The PDK used here is IHP SG13G2 with a modified .lib file: the timing, capacitance and power values were changed, while the .lef, .gds and wire RC files are unchanged. All results below are for the modified .lib, and differ from what the original PDK gives.

**src/rtl/pipe_hazard_ctrl_if.sv**
```systemverilog
// Handshake bundle between the MIPS pipeline datapath and pipe_hazard_ctrl.
// The datapath side drives hazard inputs; the hazard unit returns lock/clear/forward/stats.
interface pipe_hazard_ctrl_if #(
  parameter int unsigned STAGES = 4,
  parameter int unsigned REG_AW = 5,
  parameter int unsigned CNT_W  = 16
);
  logic [REG_AW-1:0] id_rs;
  logic [REG_AW-1:0] id_rt;
  logic              id_use_rs;
  logic              id_use_rt;
  logic [REG_AW-1:0] ex_rs;
  logic [REG_AW-1:0] ex_rt;
  logic [REG_AW-1:0] ex_rd;
  logic              ex_regW;
  logic              ex_memR;
  logic [REG_AW-1:0] m_rd;
  logic              m_regW;
  logic [REG_AW-1:0] wb_rd;
  logic              wb_regW;
  logic              branch_taken;
  logic              mem_ready;
  logic [STAGES-1:0] pipe_lock;
  logic [STAGES-1:0] pipe_clear;
  logic              pc_hold;
  logic [1:0]        forwardA;
  logic [1:0]        forwardB;
  logic [CNT_W-1:0]  stall_count;
  logic [CNT_W-1:0]  flush_count;
  logic [CNT_W-1:0]  wait_count;

  modport master (
    output id_rs, id_rt, id_use_rs, id_use_rt, ex_rs, ex_rt, ex_rd, ex_regW, ex_memR,
           m_rd, m_regW, wb_rd, wb_regW, branch_taken, mem_ready,
    input  pipe_lock, pipe_clear, pc_hold, forwardA, forwardB,
           stall_count, flush_count, wait_count
  );

  modport slave (
    input  id_rs, id_rt, id_use_rs, id_use_rt, ex_rs, ex_rt, ex_rd, ex_regW, ex_memR,
           m_rd, m_regW, wb_rd, wb_regW, branch_taken, mem_ready,
    output pipe_lock, pipe_clear, pc_hold, forwardA, forwardB,
           stall_count, flush_count, wait_count
  );
endinterface

```
**src/rtl/pipe_hazard_ctrl.sv**
```systemverilog
// Hazard and pipeline-sequencing unit: load-use stalls, branch flush, memory-wait freeze,
// EX-stage forwarding selects and saturating hazard statistics.
module pipe_hazard_ctrl #(
  parameter int unsigned STAGES       = 4,
  parameter int unsigned REG_AW       = 5,
  parameter int unsigned BRANCH_FLUSH = 3,
  parameter int unsigned LOAD_STALL   = 1,
  parameter int unsigned CNT_W        = 16
) (
  input  logic               clock,
  input  logic               reset,
  pipe_hazard_ctrl_if.slave  hz
);

  localparam int unsigned RW = $clog2(LOAD_STALL + 1);
  localparam logic [STAGES-1:0] FLUSH_MASK = {STAGES{1'b1}} >> (STAGES - BRANCH_FLUSH);

  typedef enum logic [1:0] {RUN, LDSTALL, MEMWAIT} state_e;

  state_e           state_q, state_d;
  state_e           saved_q, saved_d;
  logic [RW-1:0]    rem_q, rem_d;
  logic [CNT_W-1:0] stall_q, stall_d;
  logic [CNT_W-1:0] flush_q, flush_d;
  logic [CNT_W-1:0] wait_q, wait_d;

  state_e            eff;
  logic              lu;
  logic              act_stall;
  logic              act_flush;
  logic [STAGES-1:0] lock;
  logic [STAGES-1:0] clear;
  logic              hold;

  function automatic logic [1:0] fwd_sel(input logic [REG_AW-1:0] src);
    if (hz.m_regW && (hz.m_rd != '0) && (hz.m_rd == src))
      return 2'b10;
    else if (hz.wb_regW && (hz.wb_rd != '0) && (hz.wb_rd == src))
      return 2'b01;
    else
      return 2'b00;
  endfunction

  always_comb begin
    lu = hz.ex_memR && hz.ex_regW && (hz.ex_rd != '0) &&
         ((hz.id_use_rs && (hz.ex_rd == hz.id_rs)) ||
          (hz.id_use_rt && (hz.ex_rd == hz.id_rt)));
    // MEMWAIT replays the decision of the state it interrupted.
    eff = (state_q == MEMWAIT) ? saved_q : state_q;

    state_d   = state_q;
    saved_d   = saved_q;
    rem_d     = rem_q;
    act_stall = 1'b0;
    act_flush = 1'b0;
    lock      = '1;
    clear     = '0;
    hold      = 1'b0;

    if (!hz.mem_ready) begin
      lock    = '0;
      hold    = 1'b1;
      state_d = MEMWAIT;
      saved_d = eff;
    end else if (hz.branch_taken) begin
      act_flush = 1'b1;
      clear     = FLUSH_MASK;
      state_d   = RUN;
      rem_d     = '0;
    end else if ((eff == LDSTALL) || lu) begin
      act_stall = 1'b1;
      lock[0]   = 1'b0;
      clear[1]  = 1'b1;
      hold      = 1'b1;
      if (eff == LDSTALL) begin
        rem_d   = rem_q - 1'b1;
        state_d = (rem_q == RW'(1)) ? RUN : LDSTALL;
      end else if (LOAD_STALL > 1) begin
        rem_d   = RW'(LOAD_STALL - 1);
        state_d = LDSTALL;
      end else begin
        state_d = RUN;
      end
    end else begin
      state_d = RUN;
    end

    stall_d = (act_stall && (stall_q != '1)) ? stall_q + 1'b1 : stall_q;
    flush_d = (act_flush && (flush_q != '1)) ? flush_q + 1'b1 : flush_q;
    wait_d  = (!hz.mem_ready && (wait_q != '1)) ? wait_q + 1'b1 : wait_q;
  end

  always_ff @(posedge clock) begin
    if (!reset) begin
      state_q <= RUN;
      saved_q <= RUN;
      rem_q   <= '0;
      stall_q <= '0;
      flush_q <= '0;
      wait_q  <= '0;
    end else begin
      state_q <= state_d;
      saved_q <= saved_d;
      rem_q   <= rem_d;
      stall_q <= stall_d;
      flush_q <= flush_d;
      wait_q  <= wait_d;
    end
  end

  // While reset is low every pipeline register is both enabled and cleared.
  assign hz.pipe_lock   = reset ? lock  : '1;
  assign hz.pipe_clear  = reset ? clear : '1;
  assign hz.pc_hold     = reset ? hold  : 1'b0;
  assign hz.forwardA    = reset ? fwd_sel(hz.ex_rs) : 2'b00;
  assign hz.forwardB    = reset ? fwd_sel(hz.ex_rt) : 2'b00;
  assign hz.stall_count = stall_q;
  assign hz.flush_count = flush_q;
  assign hz.wait_count  = wait_q;

endmodule

```
**src/flat_wrapper.sv**
```systemverilog
// flat-port wrapper written by rule: the top's interface ports become plain ports
module pipe_hazard_ctrl_flat 
#(
  parameter int unsigned STAGES       = 4,
  parameter int unsigned REG_AW       = 5,
  parameter int unsigned BRANCH_FLUSH = 3,
  parameter int unsigned LOAD_STALL   = 1,
  parameter int unsigned CNT_W        = 16
)
  (clock, reset, hz_id_rs, hz_id_rt, hz_id_use_rs, hz_id_use_rt, hz_ex_rs, hz_ex_rt, hz_ex_rd, hz_ex_regW, hz_ex_memR, hz_m_rd, hz_m_regW, hz_wb_rd, hz_wb_regW, hz_branch_taken, hz_mem_ready, hz_pipe_lock, hz_pipe_clear, hz_pc_hold, hz_forwardA, hz_forwardB, hz_stall_count, hz_flush_count, hz_wait_count);
  pipe_hazard_ctrl_if #(.STAGES(STAGES), .REG_AW(REG_AW), .CNT_W(CNT_W)) hz_i ();
  input  logic clock;
  input  logic reset;
  input wire logic [$bits(hz_i.id_rs)-1:0] hz_id_rs;
  input wire logic [$bits(hz_i.id_rt)-1:0] hz_id_rt;
  input wire logic [$bits(hz_i.id_use_rs)-1:0] hz_id_use_rs;
  input wire logic [$bits(hz_i.id_use_rt)-1:0] hz_id_use_rt;
  input wire logic [$bits(hz_i.ex_rs)-1:0] hz_ex_rs;
  input wire logic [$bits(hz_i.ex_rt)-1:0] hz_ex_rt;
  input wire logic [$bits(hz_i.ex_rd)-1:0] hz_ex_rd;
  input wire logic [$bits(hz_i.ex_regW)-1:0] hz_ex_regW;
  input wire logic [$bits(hz_i.ex_memR)-1:0] hz_ex_memR;
  input wire logic [$bits(hz_i.m_rd)-1:0] hz_m_rd;
  input wire logic [$bits(hz_i.m_regW)-1:0] hz_m_regW;
  input wire logic [$bits(hz_i.wb_rd)-1:0] hz_wb_rd;
  input wire logic [$bits(hz_i.wb_regW)-1:0] hz_wb_regW;
  input wire logic [$bits(hz_i.branch_taken)-1:0] hz_branch_taken;
  input wire logic [$bits(hz_i.mem_ready)-1:0] hz_mem_ready;
  output wire logic [$bits(hz_i.pipe_lock)-1:0] hz_pipe_lock;
  output wire logic [$bits(hz_i.pipe_clear)-1:0] hz_pipe_clear;
  output wire logic [$bits(hz_i.pc_hold)-1:0] hz_pc_hold;
  output wire logic [$bits(hz_i.forwardA)-1:0] hz_forwardA;
  output wire logic [$bits(hz_i.forwardB)-1:0] hz_forwardB;
  output wire logic [$bits(hz_i.stall_count)-1:0] hz_stall_count;
  output wire logic [$bits(hz_i.flush_count)-1:0] hz_flush_count;
  output wire logic [$bits(hz_i.wait_count)-1:0] hz_wait_count;
  assign hz_i.id_rs = hz_id_rs;
  assign hz_i.id_rt = hz_id_rt;
  assign hz_i.id_use_rs = hz_id_use_rs;
  assign hz_i.id_use_rt = hz_id_use_rt;
  assign hz_i.ex_rs = hz_ex_rs;
  assign hz_i.ex_rt = hz_ex_rt;
  assign hz_i.ex_rd = hz_ex_rd;
  assign hz_i.ex_regW = hz_ex_regW;
  assign hz_i.ex_memR = hz_ex_memR;
  assign hz_i.m_rd = hz_m_rd;
  assign hz_i.m_regW = hz_m_regW;
  assign hz_i.wb_rd = hz_wb_rd;
  assign hz_i.wb_regW = hz_wb_regW;
  assign hz_i.branch_taken = hz_branch_taken;
  assign hz_i.mem_ready = hz_mem_ready;
  assign hz_pipe_lock = hz_i.pipe_lock;
  assign hz_pipe_clear = hz_i.pipe_clear;
  assign hz_pc_hold = hz_i.pc_hold;
  assign hz_forwardA = hz_i.forwardA;
  assign hz_forwardB = hz_i.forwardB;
  assign hz_stall_count = hz_i.stall_count;
  assign hz_flush_count = hz_i.flush_count;
  assign hz_wait_count = hz_i.wait_count;
  pipe_hazard_ctrl #(.STAGES(STAGES), .REG_AW(REG_AW), .BRANCH_FLUSH(BRANCH_FLUSH), .LOAD_STALL(LOAD_STALL), .CNT_W(CNT_W)) u_core (.clock(clock), .reset(reset), .hz(hz_i));
endmodule
```
**config.mk**
```make
export PLATFORM = ihp-sg13g2
export DESIGN_NAME = pipe_hazard_ctrl_flat
export DESIGN_NICKNAME = d
export VERILOG_FILES = /design/src/rtl/pipe_hazard_ctrl_if.sv /design/src/rtl/pipe_hazard_ctrl.sv /design/src/flat_wrapper.sv
export SDC_FILE = /design/constraint.sdc
export NUM_CORES = 1
export LEC_CHECK = 0
export BUFFER_PORTS_ARGS = -buffer_cell sg13g2_buf_2
export CORE_UTILIZATION = 58
export CTS_BUF_LIST = sg13g2_buf_4
export DETAILED_ROUTE_END_ITERATION = 16
export LIB_FILES = /design/modified/sg13g2_stdcell_typ_1p20V_25C.lib
export PLACE_DENSITY = 0.89
export SYNTH_ARGS = -nofsm -noshare
export SYNTH_HDL_FRONTEND = slang
export SYNTH_SLANG_ARGS = --single-unit
```
**constraint.sdc**
```tcl
create_clock -name clock -period 2.07 [get_ports clock]
set_input_delay 0.1035 -clock clock [delete_from_list [all_inputs] [get_ports clock]]
set_output_delay 0.1035 -clock clock [all_outputs]
set_load 0.01 [all_outputs]
```
**ihp-sg13g2_excerpts/config.mk**
```make
# From ihp-sg13g2/config.mk (excerpt)
# A value set with ?= is a default, which the design's own settings replace.
export DONT_USE_CELLS += \
sg13g2_lgcp_1 \
sg13g2_sighold \
sg13g2_slgcp_1 \
sg13g2_dfrbp_2
export CORE_MARGIN ?= 17.5
export PLACE_DENSITY ?= 0.65
export MIN_ROUTING_LAYER    ?= Metal2
export MAX_ROUTING_LAYER    ?= Metal5
```
**ihp-sg13g2_excerpts/tech.lef**
```lef
# From ihp-sg13g2/lef/sg13g2_tech.lef (excerpt)
LAYER Metal2
  TYPE ROUTING ;
  DIRECTION VERTICAL ;
  PITCH 0.48 ;
  WIDTH 0.20 ;
END Metal2
LAYER Metal3
  TYPE ROUTING ;
  DIRECTION HORIZONTAL ;
  PITCH 0.42 ;
  WIDTH 0.20 ;
END Metal3
LAYER Metal4
  TYPE ROUTING ;
  DIRECTION VERTICAL ;
  PITCH 0.48 ;
  WIDTH 0.20 ;
END Metal4
LAYER Metal5
  TYPE ROUTING ;
  DIRECTION HORIZONTAL ;
  PITCH 0.42 ;
  WIDTH 0.20 ;
END Metal5
# From ihp-sg13g2/lef/sg13g2_stdcell.lef (excerpt)
SITE CoreSite
  CLASS CORE ;
  SIZE 0.48 BY 3.78 ;
END CoreSite
```
**ihp-sg13g2_excerpts/setRC.tcl**
```tcl
# From ihp-sg13g2/setRC.tcl (excerpt)
# kohm/um and pF/um, for estimates until the routed wires are extracted.
set_layer_rc -layer Metal2 -resistance 2.53519E-03 -capacitance 1.69121E-04
set_layer_rc -layer Metal3 -resistance 1.54329E-03 -capacitance 1.82832E-04
set_layer_rc -layer Metal4 -resistance 6.31424E-04 -capacitance 1.66454E-04
set_layer_rc -layer Metal5 -resistance 6.84051E-04 -capacitance 8.57431E-05
set_wire_rc -signal -resistance 2.07259E-03 -capacitance 1.73072E-04
set_wire_rc -clock -resistance 2.48603E-03 -capacitance 1.44812E-04
```
**ihp-sg13g2_excerpts/modified/cells.lib**
```liberty
/* modified .lib (not the original values) */
/* An excerpt, not the whole library; the values are the modified ones that the flow read. It holds,
   for a selection of cell families, the type with the most total area after synthesis of run 1.
   Some cells of the worst setup path after layout of run 1 are included. Some of that path's arcs
   have their delay table, with only the index points near the path's slews and loads. Where several
   tables fit an arc's edges, the slowest sets its delay; tables that set no delay on this path are
   left out. Further tables are examples, with their first few index points only. Other cells,
   attributes and tables are omitted. */
/* /design/modified/sg13g2_stdcell_typ_1p20V_25C.lib (modified) */
library (sg13g2_stdcell_typ_1p20V_25C) {
  delay_model : table_lookup;
  capacitive_load_unit (1,pf);
  leakage_power_unit : "1pW";
  time_unit : "1ns";
  voltage_unit : "1V";
  input_threshold_pct_fall : 50;
  input_threshold_pct_rise : 50;
  nom_voltage : 1.2;
  output_threshold_pct_fall : 50;
  output_threshold_pct_rise : 50;
  slew_lower_threshold_pct_fall : 20;
  slew_lower_threshold_pct_rise : 20;
  slew_upper_threshold_pct_fall : 80;
  slew_upper_threshold_pct_rise : 80;
  power_lut_template (POWER_7x7ds1) {
    variable_1 : input_transition_time;
    variable_2 : total_output_net_capacitance;
  }
  lu_table_template (TIMING_DELAY_7x7ds1) {
    variable_1 : input_net_transition;
    variable_2 : total_output_net_capacitance;
  }
  power_lut_template (passive_POWER_7x1ds1) {
    variable_1 : input_transition_time;
  }
  cell (sg13g2_a21oi_1) {
    area : 9.072;
    cell_leakage_power : 148.82;
    pin (Y) {
      direction : "output";
      function : "!((A1*A2)+B1)";
      max_capacitance : 0.3;
    }
    pin (A1) {
      direction : "input";
      capacitance : 0.00277281;
    }
    pin (A2) {
      direction : "input";
      capacitance : 0.00280553;
    }
    pin (B1) {
      direction : "input";
      capacitance : 0.00264803;
    }
  }
  cell (sg13g2_a221oi_1) {
    area : 14.5152;
    pin (Y) {
      direction : "output";
      function : "!((A1*A2)+(B1*B2)+C1)";
      max_capacitance : 0.3;
      timing () {
        related_pin : "A2";
        timing_sense : negative_unate;
        timing_type : combinational;
        when : "(A1 * B1 * !B2 * !C1)";
        cell_rise (TIMING_DELAY_7x7ds1) {
          index_1 ("0.0186, 0.0966, 0.174");
          index_2 ("0.001, 0.0234, 0.039");
          values ( \
            "0.0925244, 0.248258, 0.355297", \
            "0.116133, 0.272846, 0.380047", \
            "0.132171, 0.291113, 0.398485" \
          );
        }
      }
    }
    pin (A1) {
      direction : "input";
      capacitance : 0.00272923;
    }
    pin (A2) {
      direction : "input";
      capacitance : 0.00276227;
    }
    pin (B1) {
      direction : "input";
      capacitance : 0.00269057;
    }
    pin (B2) {
      direction : "input";
      capacitance : 0.00277894;
    }
    pin (C1) {
      direction : "input";
      capacitance : 0.00262743;
    }
  }
  cell (sg13g2_and4_1) {
    area : 14.5152;
    cell_leakage_power : 267.36;
    pin (X) {
      direction : "output";
      function : "(A*B*C*D)";
      max_capacitance : 0.3;
      timing () {
        related_pin : "A";
        timing_sense : positive_unate;
        timing_type : combinational;
        cell_rise (TIMING_DELAY_7x7ds1) {
          index_1 ("0.0186, 0.0966, 0.174");
          index_2 ("0.001, 0.0234, 0.039");
          values ( \
            "0.0785103, 0.135688, 0.16713", \
            "0.0992634, 0.156915, 0.188301", \
            "0.116213, 0.174498, 0.206093" \
          );
        }
      }
    }
    pin (A) {
      direction : "input";
      capacitance : 0.0021091;
    }
    pin (B) {
      direction : "input";
      capacitance : 0.00222125;
    }
    pin (C) {
      direction : "input";
      capacitance : 0.00221716;
    }
    pin (D) {
      direction : "input";
      capacitance : 0.00222424;
    }
  }
  cell (sg13g2_buf_1) {
    area : 7.2576;
    cell_leakage_power : 280.205;
    pin (X) {
      direction : "output";
      function : "A";
      max_capacitance : 0.3;
      timing () {
        related_pin : "A";
        timing_sense : positive_unate;
        timing_type : combinational;
        cell_rise (TIMING_DELAY_7x7ds1) {
          index_1 ("0.0186, 0.0966, 0.174, 0.3294");
          index_2 ("0.0234, 0.039");
          values ( \
            "0.0957114, 0.13188", \
            "0.123859, 0.160086", \
            "0.141747, 0.177905", \
            "0.168244, 0.204334" \
          );
        }
      }
    }
    pin (A) {
      direction : "input";
      capacitance : 0.00285187;
    }
  }
  cell (sg13g2_dfrbpq_1) {
    area : 48.9888;
    cell_leakage_power : 1424.34;
    pin (Q) {
      direction : "output";
      function : "IQ";
      max_capacitance : 0.3;
      timing () {
        related_pin : "CLK";
        timing_sense : non_unate;
        timing_type : rising_edge;
        cell_rise (TIMING_DELAY_7x7ds1) {
          index_1 ("0.0186, 0.0966, 0.174");
          index_2 ("0.001, 0.0234");
          values ( \
            "0.107855, 0.152874", \
            "0.133779, 0.179194", \
            "0.151491, 0.196822" \
          );
        }
      }
    }
    pin (CLK) {
      direction : "input";
      capacitance : 0.00268659;
      internal_power () {
        rise_power (passive_POWER_7x1ds1) {
          index_1 ("0.0186, 0.0966, 0.174");
          values ( \
            "0.0109363, 0.0105539, 0.01058" \
          );
        }
      }
    }
    pin (D) {
      direction : "input";
      capacitance : 0.00137703;
    }
    pin (RESET_B) {
      direction : "input";
      capacitance : 0.00493406;
    }
    ff (IQ,IQN) {
      clear : "RESET_B'";
      clocked_on : "CLK";
      next_state : "D";
    }
  }
  cell (sg13g2_inv_1) {
    area : 5.4432;
    cell_leakage_power : 85.0543;
    pin (Y) {
      direction : "output";
      function : "!(A)";
      max_capacitance : 0.3;
      timing () {
        related_pin : "A";
        timing_sense : negative_unate;
        timing_type : combinational;
        cell_fall (TIMING_DELAY_7x7ds1) {
          index_1 ("0.0186, 0.0966");
          index_2 ("0.001, 0.0234");
          values ( \
            "0.0182931, 0.0663763", \
            "0.0365095, 0.108422" \
          );
        }
      }
    }
    pin (A) {
      direction : "input";
      capacitance : 0.00335492;
    }
  }
  cell (sg13g2_mux2_1) {
    area : 18.144;
    cell_leakage_power : 593.677;
    pin (X) {
      direction : "output";
      function : "(!S*A0)+(S*A1)";
      max_capacitance : 0.3;
      timing () {
        related_pin : "A0";
        timing_sense : positive_unate;
        timing_type : combinational;
        cell_rise (TIMING_DELAY_7x7ds1) {
          index_1 ("0.0186, 0.0966, 0.174");
          index_2 ("0.001, 0.0234");
          values ( \
            "0.0886492, 0.167891", \
            "0.128499, 0.208114", \
            "0.155616, 0.236233" \
          );
        }
      }
    }
    pin (A0) {
      direction : "input";
      capacitance : 0.00350349;
    }
    pin (A1) {
      direction : "input";
      capacitance : 0.00363461;
    }
    pin (S) {
      direction : "input";
      capacitance : 0.00636339;
    }
  }
  cell (sg13g2_nand3_1) {
    area : 9.072;
    cell_leakage_power : 115.956;
    pin (Y) {
      direction : "output";
      function : "!(A*B*C)";
      max_capacitance : 0.3;
    }
    pin (A) {
      direction : "input";
      capacitance : 0.00345572;
    }
    pin (B) {
      direction : "input";
      capacitance : 0.00361139;
    }
    pin (C) {
      direction : "input";
      capacitance : 0.003575;
    }
  }
  cell (sg13g2_nand4_1) {
    area : 10.8864;
    pin (Y) {
      direction : "output";
      function : "!(A*B*C*D)";
      max_capacitance : 0.3;
      timing () {
        related_pin : "B";
        timing_sense : negative_unate;
        timing_type : combinational;
        cell_fall (TIMING_DELAY_7x7ds1) {
          index_1 ("0.0186, 0.0966, 0.174");
          index_2 ("0.001, 0.0234");
          values ( \
            "0.0769211, 0.269134", \
            "0.104873, 0.303723", \
            "0.124779, 0.336523" \
          );
        }
      }
    }
    pin (A) {
      direction : "input";
      capacitance : 0.00344524;
    }
    pin (B) {
      direction : "input";
      capacitance : 0.00361241;
    }
    pin (C) {
      direction : "input";
      capacitance : 0.00363488;
    }
    pin (D) {
      direction : "input";
      capacitance : 0.00359921;
    }
  }
  cell (sg13g2_nor2_1) {
    area : 7.2576;
    cell_leakage_power : 163.359;
    pin (Y) {
      direction : "output";
      function : "!(A+B)";
      max_capacitance : 0.3;
      internal_power () {
        related_pin : "B";
        rise_power (POWER_7x7ds1) {
          index_1 ("0.0186, 0.0966, 0.174");
          index_2 ("0.001, 0.0234, 0.039");
          values ( \
            "0.00319907, 0.00379743, 0.00380102", \
            "0.00307961, 0.00343467, 0.00348554", \
            "0.00330029, 0.003403, 0.00343026" \
          );
        }
      }
    }
    pin (A) {
      direction : "input";
      capacitance : 0.00276702;
    }
    pin (B) {
      direction : "input";
      capacitance : 0.00265634;
    }
  }
  cell (sg13g2_nor4_1) {
    area : 10.8864;
    pin (Y) {
      direction : "output";
      function : "!(A+B+C+D)";
      max_capacitance : 0.3;
      timing () {
        related_pin : "C";
        timing_sense : negative_unate;
        timing_type : combinational;
        cell_rise (TIMING_DELAY_7x7ds1) {
          index_1 ("0.0186, 0.0966");
          index_2 ("0.001, 0.0234, 0.039");
          values ( \
            "0.0712709, 0.26612, 0.399938", \
            "0.0887432, 0.284983, 0.419264" \
          );
        }
      }
    }
    pin (A) {
      direction : "input";
      capacitance : 0.00271794;
    }
    pin (B) {
      direction : "input";
      capacitance : 0.00273273;
    }
    pin (C) {
      direction : "input";
      capacitance : 0.00270482;
    }
    pin (D) {
      direction : "input";
      capacitance : 0.00257766;
    }
  }
  cell (sg13g2_o21ai_1) {
    area : 9.072;
    cell_leakage_power : 167.165;
    pin (Y) {
      direction : "output";
      function : "!((A1+A2)*B1)";
      max_capacitance : 0.3;
      timing () {
        related_pin : "B1";
        timing_sense : negative_unate;
        timing_type : combinational;
        when : "(!A1 * A2)";
        cell_rise (TIMING_DELAY_7x7ds1) {
          index_1 ("0.0966, 0.174, 0.3294");
          index_2 ("0.001, 0.0234");
          values ( \
            "0.0394937, 0.116332", \
            "0.0493847, 0.144926", \
            "0.0634031, 0.190845" \
          );
        }
      }
    }
    pin (A1) {
      direction : "input";
      capacitance : 0.00320297;
    }
    pin (A2) {
      direction : "input";
      capacitance : 0.00317357;
    }
    pin (B1) {
      direction : "input";
      capacitance : 0.00304915;
    }
  }
  cell (sg13g2_or4_1) {
    area : 14.5152;
    cell_leakage_power : 229.602;
    pin (X) {
      direction : "output";
      function : "(A+B+C+D)";
      max_capacitance : 0.3;
      timing () {
        related_pin : "A";
        timing_sense : positive_unate;
        timing_type : combinational;
        cell_rise (TIMING_DELAY_7x7ds1) {
          index_1 ("0.0186, 0.0966");
          index_2 ("0.001, 0.0234");
          values ( \
            "0.0587685, 0.119356", \
            "0.0962481, 0.156703" \
          );
        }
      }
    }
    pin (A) {
      direction : "input";
      capacitance : 0.00227731;
    }
    pin (B) {
      direction : "input";
      capacitance : 0.00219749;
    }
    pin (C) {
      direction : "input";
      capacitance : 0.00216866;
    }
    pin (D) {
      direction : "input";
      capacitance : 0.00209642;
    }
  }
  cell (sg13g2_tiehi) {
    area : 7.2576;
    cell_leakage_power : 110.326;
    pin (L_HI) {
      direction : "output";
      function : "1";
    }
  }
  cell (sg13g2_xor2_1) {
    area : 14.5152;
    cell_leakage_power : 412.142;
    pin (X) {
      direction : "output";
      function : "(A^B)";
      max_capacitance : 0.3;
      timing () {
        related_pin : "A";
        timing_sense : non_unate;
        timing_type : combinational;
        cell_rise (TIMING_DELAY_7x7ds1) {
          index_1 ("0.0186, 0.0966, 0.174");
          index_2 ("0.001, 0.0234");
          values ( \
            "0.0534408, 0.173507", \
            "0.079479, 0.203628", \
            "0.0954135, 0.228983" \
          );
        }
      }
      internal_power () {
        related_pin : "B";
        rise_power (POWER_7x7ds1) {
          index_1 ("0.0186, 0.0966");
          index_2 ("0.001, 0.0234");
          values ( \
            "0.00712469, 0.00670488", \
            "0.00642598, 0.00637032" \
          );
        }
      }
    }
    pin (A) {
      direction : "input";
      capacitance : 0.00608999;
    }
    pin (B) {
      direction : "input";
      capacitance : 0.00544375;
    }
  }
}
```
Results with the modified .lib:
---- Cells and area after synthesis of run 1, for the excerpt's cell types ----
cells by type
  cell                           number  total area (um^2)
  dfrbpq_1                       53      2596.4
  xor2_1                         35      508.0
  nor2_1                         37      268.5
  nand3_1                        24      217.7
  a21oi_1                        20      181.4
  and4_1                         12      174.2
  nor4_1                         13      141.5
  nand4_1                        11      119.8
  inv_1                          21      114.3
  buf_1                          12      87.1
  mux2_1                         4       72.6
  o21ai_1                        7       63.5
  a221oi_1                       3       43.5
  or4_1                          3       43.5
  tiehi                          1       7.3
  types not in the excerpt (16)  100     1090.4
  total                          356     5729.8

---- Worst setup path after layout of run 1, arc by arc ----
Loads are pin plus wire capacitance. Wire resistance can move a delay away from a plain table lookup.
launch
  path kind ............................... reg2reg
  clock arrival at the launching flip-flop .. 0.1939 ns
arc by arc
  cell      pins      edges         input wire delay (ns)  input slew (ns)  fanout  output load (pF)  cell delay (ns)
  dfrbpq_1  CLK to Q  rise to rise  0.0000                 0.0392           3       0.0162            0.1451
  inv_1     A to Y    rise to fall  0.0002                 0.0508           2       0.0076            0.0430
  nor4_1    C to Y    fall to rise  0.0001                 0.0319           1       0.0047            0.1062
  a21oi_1   B1 to Y   rise to fall  0.0000                 0.1003           3       0.0237            0.0956
  o21ai_1   B1 to Y   fall to rise  0.0004                 0.1169           6       0.0225            0.1202
  buf_1     A to X    rise to rise  0.0003                 0.1962           5       0.0241            0.1470
  buf_1     A to X    rise to rise  0.0003                 0.0875           8       0.0350            0.1472
  nand4_1   B to Y    rise to fall  0.0006                 0.1231           1       0.0041            0.1398
  a221oi_1  A2 to Y   fall to rise  0.0000                 0.1002           1       0.0037            0.1356
at the end point
  arrival ................................. 1.2755 ns
  required time ........................... 2.1705 ns
  path slack .............................. 0.8950 ns

Results with the modified .lib:
==> results.tsv, run 1 <==
stage	metric	value	unit
status	status	finished, final reports clean	
timing	drv_fanout	0	
setup_path	worst_setup_path_start_kind	register	
setup_path	required	2.17	ns
global_route	grt_use_metal3	0.1424	
global_route	grt_use_metal2	0.2344	
timing	tns	0	ns
timing	rsz0062_at_grt	false	
die	n_tap_cell	0	
logic_synthesis	synth-seq-cells	53	
routing	detail-route-antenna-nets	0	
cells_and_area	final_cell_area	7194	um^2
placement	placed_cell_area	7047	um^2
min_path	min_from	hz_mem_ready	
clock_tree	cts_made_buffers	9	
logic_synthesis	syn_area_per_cell	16.10	um^2
logic_synthesis	ys_seq_area_frac	0.4531	
timing	max_slew_margin	0.8701	
setup_path	worstPathArrival	1.28	ns
timing	tightest_slew	0.3258	ns
global_route	grt.busiest_layer	Metal2	
placement	gp_congestion	0.6137	
die	die_w	134.4	um
logic_synthesis	syn_area	5730	um^2
power_and_ir_drop	power_density	270.9	nW/um^2
global_route	grt_pass1_vias	2983	
routing	via_count	2878	
clock_tree	clk_latency	0.20	ns
logic_synthesis	yosysWarnings	1	
routing	finalWirelength	11940	um
die	rows	25	
global_route	grt_pass1_wl	18740	um
min_path	hold_end	u_core.saved_q[1]	
cells_and_area	num-fill-cells	426	
clock_tree	cts_root_buffer	buf_4	
clock_tree	cts_setup_buffers	0	
global_route	grt_use_metal4	0.003651	
die	die_area	18060	um^2
routing	drt_first_pass_iters	4	
clock_tree	ctsHoldBuffers	0	
cells_and_area	antenna_cells	0	
setup_path	worst_r2r_path_depth	8	
die	pin_count	106	
timing	fin_crit_sh	0.5676	
setup_path	reg2reg_slack	0.90	ns
global_route	grt-ovfl-total	0	
cells_and_area	fin_nets	568	
routing	drt-initial-drc-count	198	
setup_path	startpoint	u_core.state_q[1]	
clock_tree	post_cts_resized	0	
placement	dp_slack	0.7763	ns
power_and_ir_drop	peakVddDrop	5.258	mV
setup_path	rr_endpoint	u_core.hz.stall_count[14]	
routing	avgViaCountPerCell	5.492	
placement	dp_hpwl	9824	um
global_route	grt_antenna_before_repair	0	
routing	wire_per_inst	22.78	um
die	start_util	0.6132	
timing	timing.final.hold_violations	0	
cells_and_area	area_delta_synth_final	25.55	%
clock_tree	cts_tree	built	
clock_tree	clk_pin_slew	0.04	ns
cells_and_area	drive_above_1_share	0.2271	
timing	max_freq	851.1	MHz
min_path	holdPathStages	3	
timing	finalMaxSlewViolations	0	
timing	worst_slack	0.8950	ns
min_path	min_path_type	in2reg	
timing	finalSetupViolations	0	
cells_and_area	utilization	0.7699	
global_route	grt.total_usage	0.09233	
setup_path	crit_path_max_fanout	8	
timing	min_period	1.175	ns
die	core	9344	um^2
setup_path	cp-end-kind	register	
clock_tree	cts_max_level	3	
logic_synthesis	synth_cell_types	31	
clock_tree	cts.sinks	53	
power_and_ir_drop	p_leak	357.1	nW
setup_path	crit_type	reg2reg	
global_route	grt_max_degree	9	
setup_path	r2r_start	u_core.state_q[1]	
logic_synthesis	synth_cells	356	
clock_tree	max-clock-path-buffers	2	
die	die_y	134.4	um
timing	fin_skew	0.004198	ns
routing	drc	0	
placement	portBuffers	105	
flow_run	cap_violations	0	
## placed cells by master, fill, tap and decap left out, types with 18 or more instances in the layout
cell | synthesis | layout
and2_1 | 18 | 18
tiehi | 1 | 53
xor2_1 | 35 | 35
nor2_1 | 37 | 37
inv_1 | 21 | 24
a21oi_1 | 20 | 20
buf_2 | 3 | 105
dfrbpq_1 | 53 | 53
nand3_1 | 24 | 24
xnor2_1 | 18 | 18
## area by class of cell
cell class                      count  area [um^2]  share of cell area
Clock buffer                        9        130.6             0.01816
Clock inverter                      3        16.33            0.002270
Inverter                           21        114.3             0.01589
Multi-Input combinational cell    266         2898              0.4028
Sequential cell                    53         2596              0.3609
Tie cell                           53        384.7             0.05347
Timing Repair Buffer              119         1054              0.1465
## state kept, by name, summed over array words and instances, names as in the netlist
signal                 flops
u_core.hz.flush_count     16
u_core.hz.stall_count     16
u_core.hz.wait_count      16
u_core.rem_q               1
u_core.saved_q             2
u_core.state_q             2
## where the power goes
part	internal, W	switching [W]
sequential	0.00138	0.00000671
clock	0.000194	0.000221
combinational	0.0000701	0.0000795
total	0.00164	0.000308
## how the worst max path moves through the flow
stage / end / depth (start not counted)
4_1_cts: u_core.hz.stall_count[14] / 8
6_report: u_core.hz.stall_count[14] / 8
5_1_grt: u_core.hz.stall_count[14] / 8
3_5_place_dp: u_core.hz.stall_count[14] / 9
3_3_place_gp: u_core.hz.stall_count[14] / 9
2_1_floorplan: u_core.hz.flush_count[12] / 7
## cell usage after synthesis
master	count	area share
a221oi_1	3	0.0076
xnor2_1	18	0.046
and3_1	7	0.016
nor2_1	37	0.047
xor2_1	35	0.089
dfrbpq_1	53	0.45
nand2_1	14	0.018
a21o_1	11	0.024
a21oi_2	1	0.0025
and2_1	18	0.028
nor3_1	10	0.016
a22oi_1	1	0.0019
nand2_2	1	0.0019
tiehi	1	0.0013
mux2_1	4	0.013
inv_1	21	0.020
nor4_2	2	0.0076
or4_1	3	0.0076
nor3_2	1	0.0028
or2_1	2	0.0032
nand2b_1	5	0.0079
nor2b_1	5	0.0079
o21ai_1	7	0.011
nand3b_1	1	0.0022
nand4_1	11	0.021
a21oi_1	20	0.032
buf_2	3	0.0047
and4_1	12	0.030
nor4_1	13	0.025
buf_1	12	0.015
nand3_1	24	0.038
## critical path: stages, from the launching register on
cell	delay, ns
dfrbpq_1	0.15
inv_1	0.04
nor4_1	0.11
a21oi_1	0.10
o21ai_1	0.12
buf_1	0.15
buf_1	0.15
nand4_1	0.14
a221oi_1	0.14
## cells by family after synthesis
family          synth area share
mux                      0.01267
simple gates              0.2796
flops                     0.4531
other cells             0.001267
xor+xnor                  0.1343
compound gates           0.07916
buf+inv                  0.03990
## metal layers
metal	wire [um]	up-vias
Metal1	-	1549
Metal2	6356	1275
Metal3	5251	54
Metal4	331	0
Metal5	0	-
## through the flow
stage,hold WS (ns),total power [W],std cells
2_1_floorplan,0.1684,0.001471,408
3_3_place_gp,0.1750,0.001541,512
3_5_place_dp,0.1824,0.001547,512
4_1_cts,0.09493,0.001963,524
5_1_grt,0.1050,0.002011,524
6_report,0.1020,0.001949,524
Power figures use the tool's default switching activity.
==> run 2: changes to the inputs <==
- ABC_AREA: not set -> 1
- CORE_UTILIZATION: 58 -> 50
- PLACE_DENSITY: 0.89 -> 0.79
- clock period: 2.07 -> 1 ns (I/O delays scaled with it)
Results with the modified .lib:
==> results.tsv, run 2 <==
stage	metric	value	unit	change
status	status	complete, but fails checks		was finished, final reports clean
status	violations	negative setup slack		
logic_synthesis	synth_top_area_frac	0.4017		was 0.4531
clock_tree	cts_tree	built		unchanged
timing	timing.final.hold_violations	0		unchanged
logic_synthesis	synth_commonest_cells	nor2_1 (86), nor3_1 (77), inv_1 (72), dfrbpq_1 (53), xnor2_1 (34)		was dfrbpq_1 (53), nor2_1 (37), xor2_1 (35), nand3_1 (24), inv_1 (21)
timing	drv_fanout	0		unchanged
placement	portBuffers	105		unchanged
die	start_util	0.5205		was 0.6132
power_and_ir_drop	p_int	0.003627	W	was 0.001641 W
routing	finalWirelength	15750	um	was 11940 um
cells_and_area	instances_no_fill	740		was 524
routing	detail-route-antenna-nets	0		unchanged
timing	max_freq	779.4	MHz	was 851.1 MHz
power_and_ir_drop	peakVddDrop	6.237	mV	was 5.258 mV
power_and_ir_drop	power.switching	0.0008229	W	was 0.0003075 W
setup_path	crit_type	reg2reg		unchanged
clock_tree	clk_latency	0.21	ns	was 0.20 ns
routing	via_count	3921		was 2878
logic_synthesis	yosysWarnings	1		unchanged
cells_and_area	antenna_cells	0		unchanged
placement	place_inst	703		was 512
timing	worst_slack	-0.2830	ns	was 0.8950 ns
timing	finalSetupViolations	48		was 0
logic_synthesis	synth_ff_type	dfrbpq_1		unchanged
setup_path	worstPathArrival	1.41	ns	was 1.28 ns
logic_synthesis	syn_area	6463	um^2	was 5730 um^2
setup_path	worst_r2r_path_depth	12		was 8
cells_and_area	num-fill-cells	559		was 426
routing	wire_per_inst	21.29	um	was 22.78 um
clock_tree	cts.sinks	53		unchanged
routing	avgViaCountPerCell	5.299		was 5.492
setup_path	crit_chain	nand2_2, nor4_2, inv_2, nor4_2, nand2_2, nor4_2, nand2_2, nor4_2, buf_4, nor2b_2, nor2_2, nor2b_1		was inv_1, nor4_1, a21oi_1, o21ai_1, buf_1, buf_1, nand4_1, a221oi_1
clock_tree	cts_root_buffer	buf_4		unchanged
die	rows	29		was 25
routing	drc	0		unchanged
global_route	grt_pass1_wl	24450	um	was 18740 um
setup_path	rr_endpoint	u_core.hz.stall_count[6]		was u_core.hz.stall_count[14]
die	n_tap_cell	0		unchanged
die	pin_count	106		unchanged
global_route	grt_pass1_vias	3895		was 2983
die	die_y	148.7	um	was 134.4 um
placement	gp_congestion	0.5885		was 0.6137
placement	dp_hpwl	11690	um	was 9824 um
routing	drt_first_pass_iters	5		was 4
setup_path	critPathCapture	u_core.hz.stall_count[6]		was u_core.hz.stall_count[14]
clock_tree	cts_made_buffers	9		unchanged
routing	drt-initial-drc-count	258		was 198
placement	dp_slack	-0.2683	ns	was 0.7763 ns
cells_and_area	final_cell_mix	buf_2 (116), buf_1 (91), inv_1 (69), nor3_2 (54), tiehi (53)		was buf_2 (105), dfrbpq_1 (53), tiehi (53), nor2_1 (37), xor2_1 (35)
min_path	min_path_type	in2reg		unchanged
setup_path	worst_setup_path_start_kind	register		unchanged
setup_path	cp-end-kind	register		unchanged
clock_tree	cts_max_level	3		unchanged
logic_synthesis	synth_cell_types	27		was 31
clock_tree	clk_pin_slew	0.05	ns	was 0.04 ns
setup_path	required	1.12	ns	was 2.17 ns
cells_and_area	area_delta_synth_final	45.23	%	was 25.55%
setup_path	crit_path_max_fanout	8		unchanged
global_route	grt.total_usage	0.09578		was 0.09233
global_route	grt-ovfl-total	0		unchanged
setup_path	startpoint	u_core.hz.stall_count[0]		was u_core.state_q[1]
power_and_ir_drop	p_seq_frac	0.657		was 0.710
logic_synthesis	syn_area_per_cell	13.66	um^2	was 16.10 um^2
cells_and_area	fin_nets	781		was 568
setup_path	slowest_delay	0.15	ns	about the same
logic_synthesis	ys_seq_area_frac	0.4017		was 0.4531
power_and_ir_drop	combPwrFrac	0.136		was 0.077
cells_and_area	drive_above_1_share	0.3892		was 0.2271
setup_path	path_common_cell	nor4_2		was buf_1
power_and_ir_drop	swShare	0.1849		was 0.1578
logic_synthesis	synth.most_common_cell	nor2_1		was dfrbpq_1
setup_path	slowest_stage	nor4_2		was dfrbpq_1
power_and_ir_drop	pwr-share-clk	0.206		was 0.213
power_and_ir_drop	power	0.004450	W	was 0.001949 W
logic_synthesis	synth_cells	473		was 356
global_route	grt_antenna_before_repair	0		unchanged
timing	fin_crit_sh	1.283		was 0.5676
logic_synthesis	synth-seq-cells	53		unchanged
timing	finalMaxSlewViolations	0		unchanged
power_and_ir_drop	power_density	474.2	nW/um^2	was 270.9 nW/um^2
cells_and_area	utilization	0.7558		was 0.7699
power_and_ir_drop	p_leak	517.6	nW	was 357.1 nW
timing	fin_skew	0.009014	ns	was 0.004198 ns
logic_synthesis	synthTopCellsByArea	dfrbpq_1 (40%), nor3_1 (11%), nor2_1 (9.7%)		was dfrbpq_1 (45%), xor2_1 (8.9%), nor2_1 (4.7%)
setup_path	r2r_start	u_core.hz.stall_count[0]		was u_core.state_q[1]
clock_tree	max-clock-path-buffers	2		unchanged
flow_run	cap_violations	0		unchanged
die	core	12420	um^2	was 9344 um^2
die	die_w	148.7	um	was 134.4 um
timing	max_slew_margin	0.9248		was 0.8701
die	die_area	22110	um^2	was 18060 um^2
setup_path	reg2reg_slack	-0.28	ns	was 0.90 ns
timing	tightest_slew	0.1886	ns	was 0.3258 ns
logic_synthesis	synth_top_area_cell	dfrbpq_1		unchanged
global_route	grt_max_degree	9		unchanged
cells_and_area	mostFrequentLayoutCell	buf_2		unchanged
timing	min_period	1.283	ns	was 1.175 ns
timing	tns	-11.13	ns	was 0 ns
timing	rsz0062_at_grt	true		was false
## run 2: changes by cell type after synthesis, moves of 17 or more
cell     change
nand3_1     -17
nor3_1      +67
inv_1       +51
nor2_1      +49
xor2_1      -22
nor2b_1     +20
## run 2: kinds of logic after synthesis
kind of cell    count (synthesis)  synth area share
other cells                     1          0.001123
simple gates                  253            0.3633
buf+inv                        91           0.08787
flops                          53            0.4017
compound gates                 28           0.04040
xor+xnor                       47            0.1056
## run 2: how the worst min path moves through the flow
stage                                from                 endpoint  slack, ns  cells past startpoint
after floorplan           hz_branch_taken        u_core.state_q[0]       0.09                      1
after global placement    hz_branch_taken        u_core.state_q[0]       0.15                      2
after detailed placement  hz_branch_taken        u_core.state_q[0]       0.16                      2
after CTS                           reset  u_core.hz.wait_count[1]       0.02                      3
after global routing                reset  u_core.hz.wait_count[1]       0.01                      3
final                               reset        u_core.saved_q[0]       0.03                      3
## run 2: power groups by stage
| stage | Combinational (W) | Sequential (W) | Clock, W |
|---|---|---|---|
| after global placement | 0.000514 | 0.00296 | 0 |
| after CTS | 0.000576 | 0.00292 | 0.000942 |
| final | 0.000607 | 0.00293 | 0.000917 |
| after floorplan | 0.000274 | 0.00298 | 0 |
| after detailed placement | 0.000526 | 0.00296 | 0 |
| after global routing | 0.000664 | 0.00293 | 0.00103 |
## run 2: worst max-delay path: cells and delay by family (launching register included)
family                 cells  cell delay [ns]
AND/OR/NAND/NOR           10             0.87
buffers and inverters      2             0.20
flip-flops                 1             0.14
## run 2: repair_timing
action,4_1_cts,5_1_grt
hold buffers,1,0
setup buffers,16,13
hold endpoints to repair,1,0
pin swaps,29,10
endpoints found under the setup margin,48,50
gates resized for setup,74,37
## run 2: cell type report
cell class              count  area [um^2]  area share
clock inverters             6        32.66    0.003480
clock buffers               9        130.6     0.01392
flip-flops and latches     53         2618      0.2789
inverters                  73        415.5     0.04427
repair buffers            218         1938      0.2065
multi-input cells         328         3866      0.4119
tie cells                  53        384.7     0.04098
## run 2: routing by layer
layer,global-route usage,vias up,part of all wire,wire length [um]
Metal1,-,2035,-,-
Metal2,0.2552,1775,0.55,8633
Metal3,0.1396,111,0.41,6453
Metal4,0.001876,0,0.042,664
Metal5,0,-,0,0
## run 2: through the flow
step | cell area, um^2 | hold WS, ns
after floorplan | 7004 | 0.09140
final | 9386 | 0.03085
after global placement | 8466 | 0.1545
after detailed placement | 8466 | 0.1598
after CTS | 9137 | 0.02253
after global routing | 9386 | 0.01424
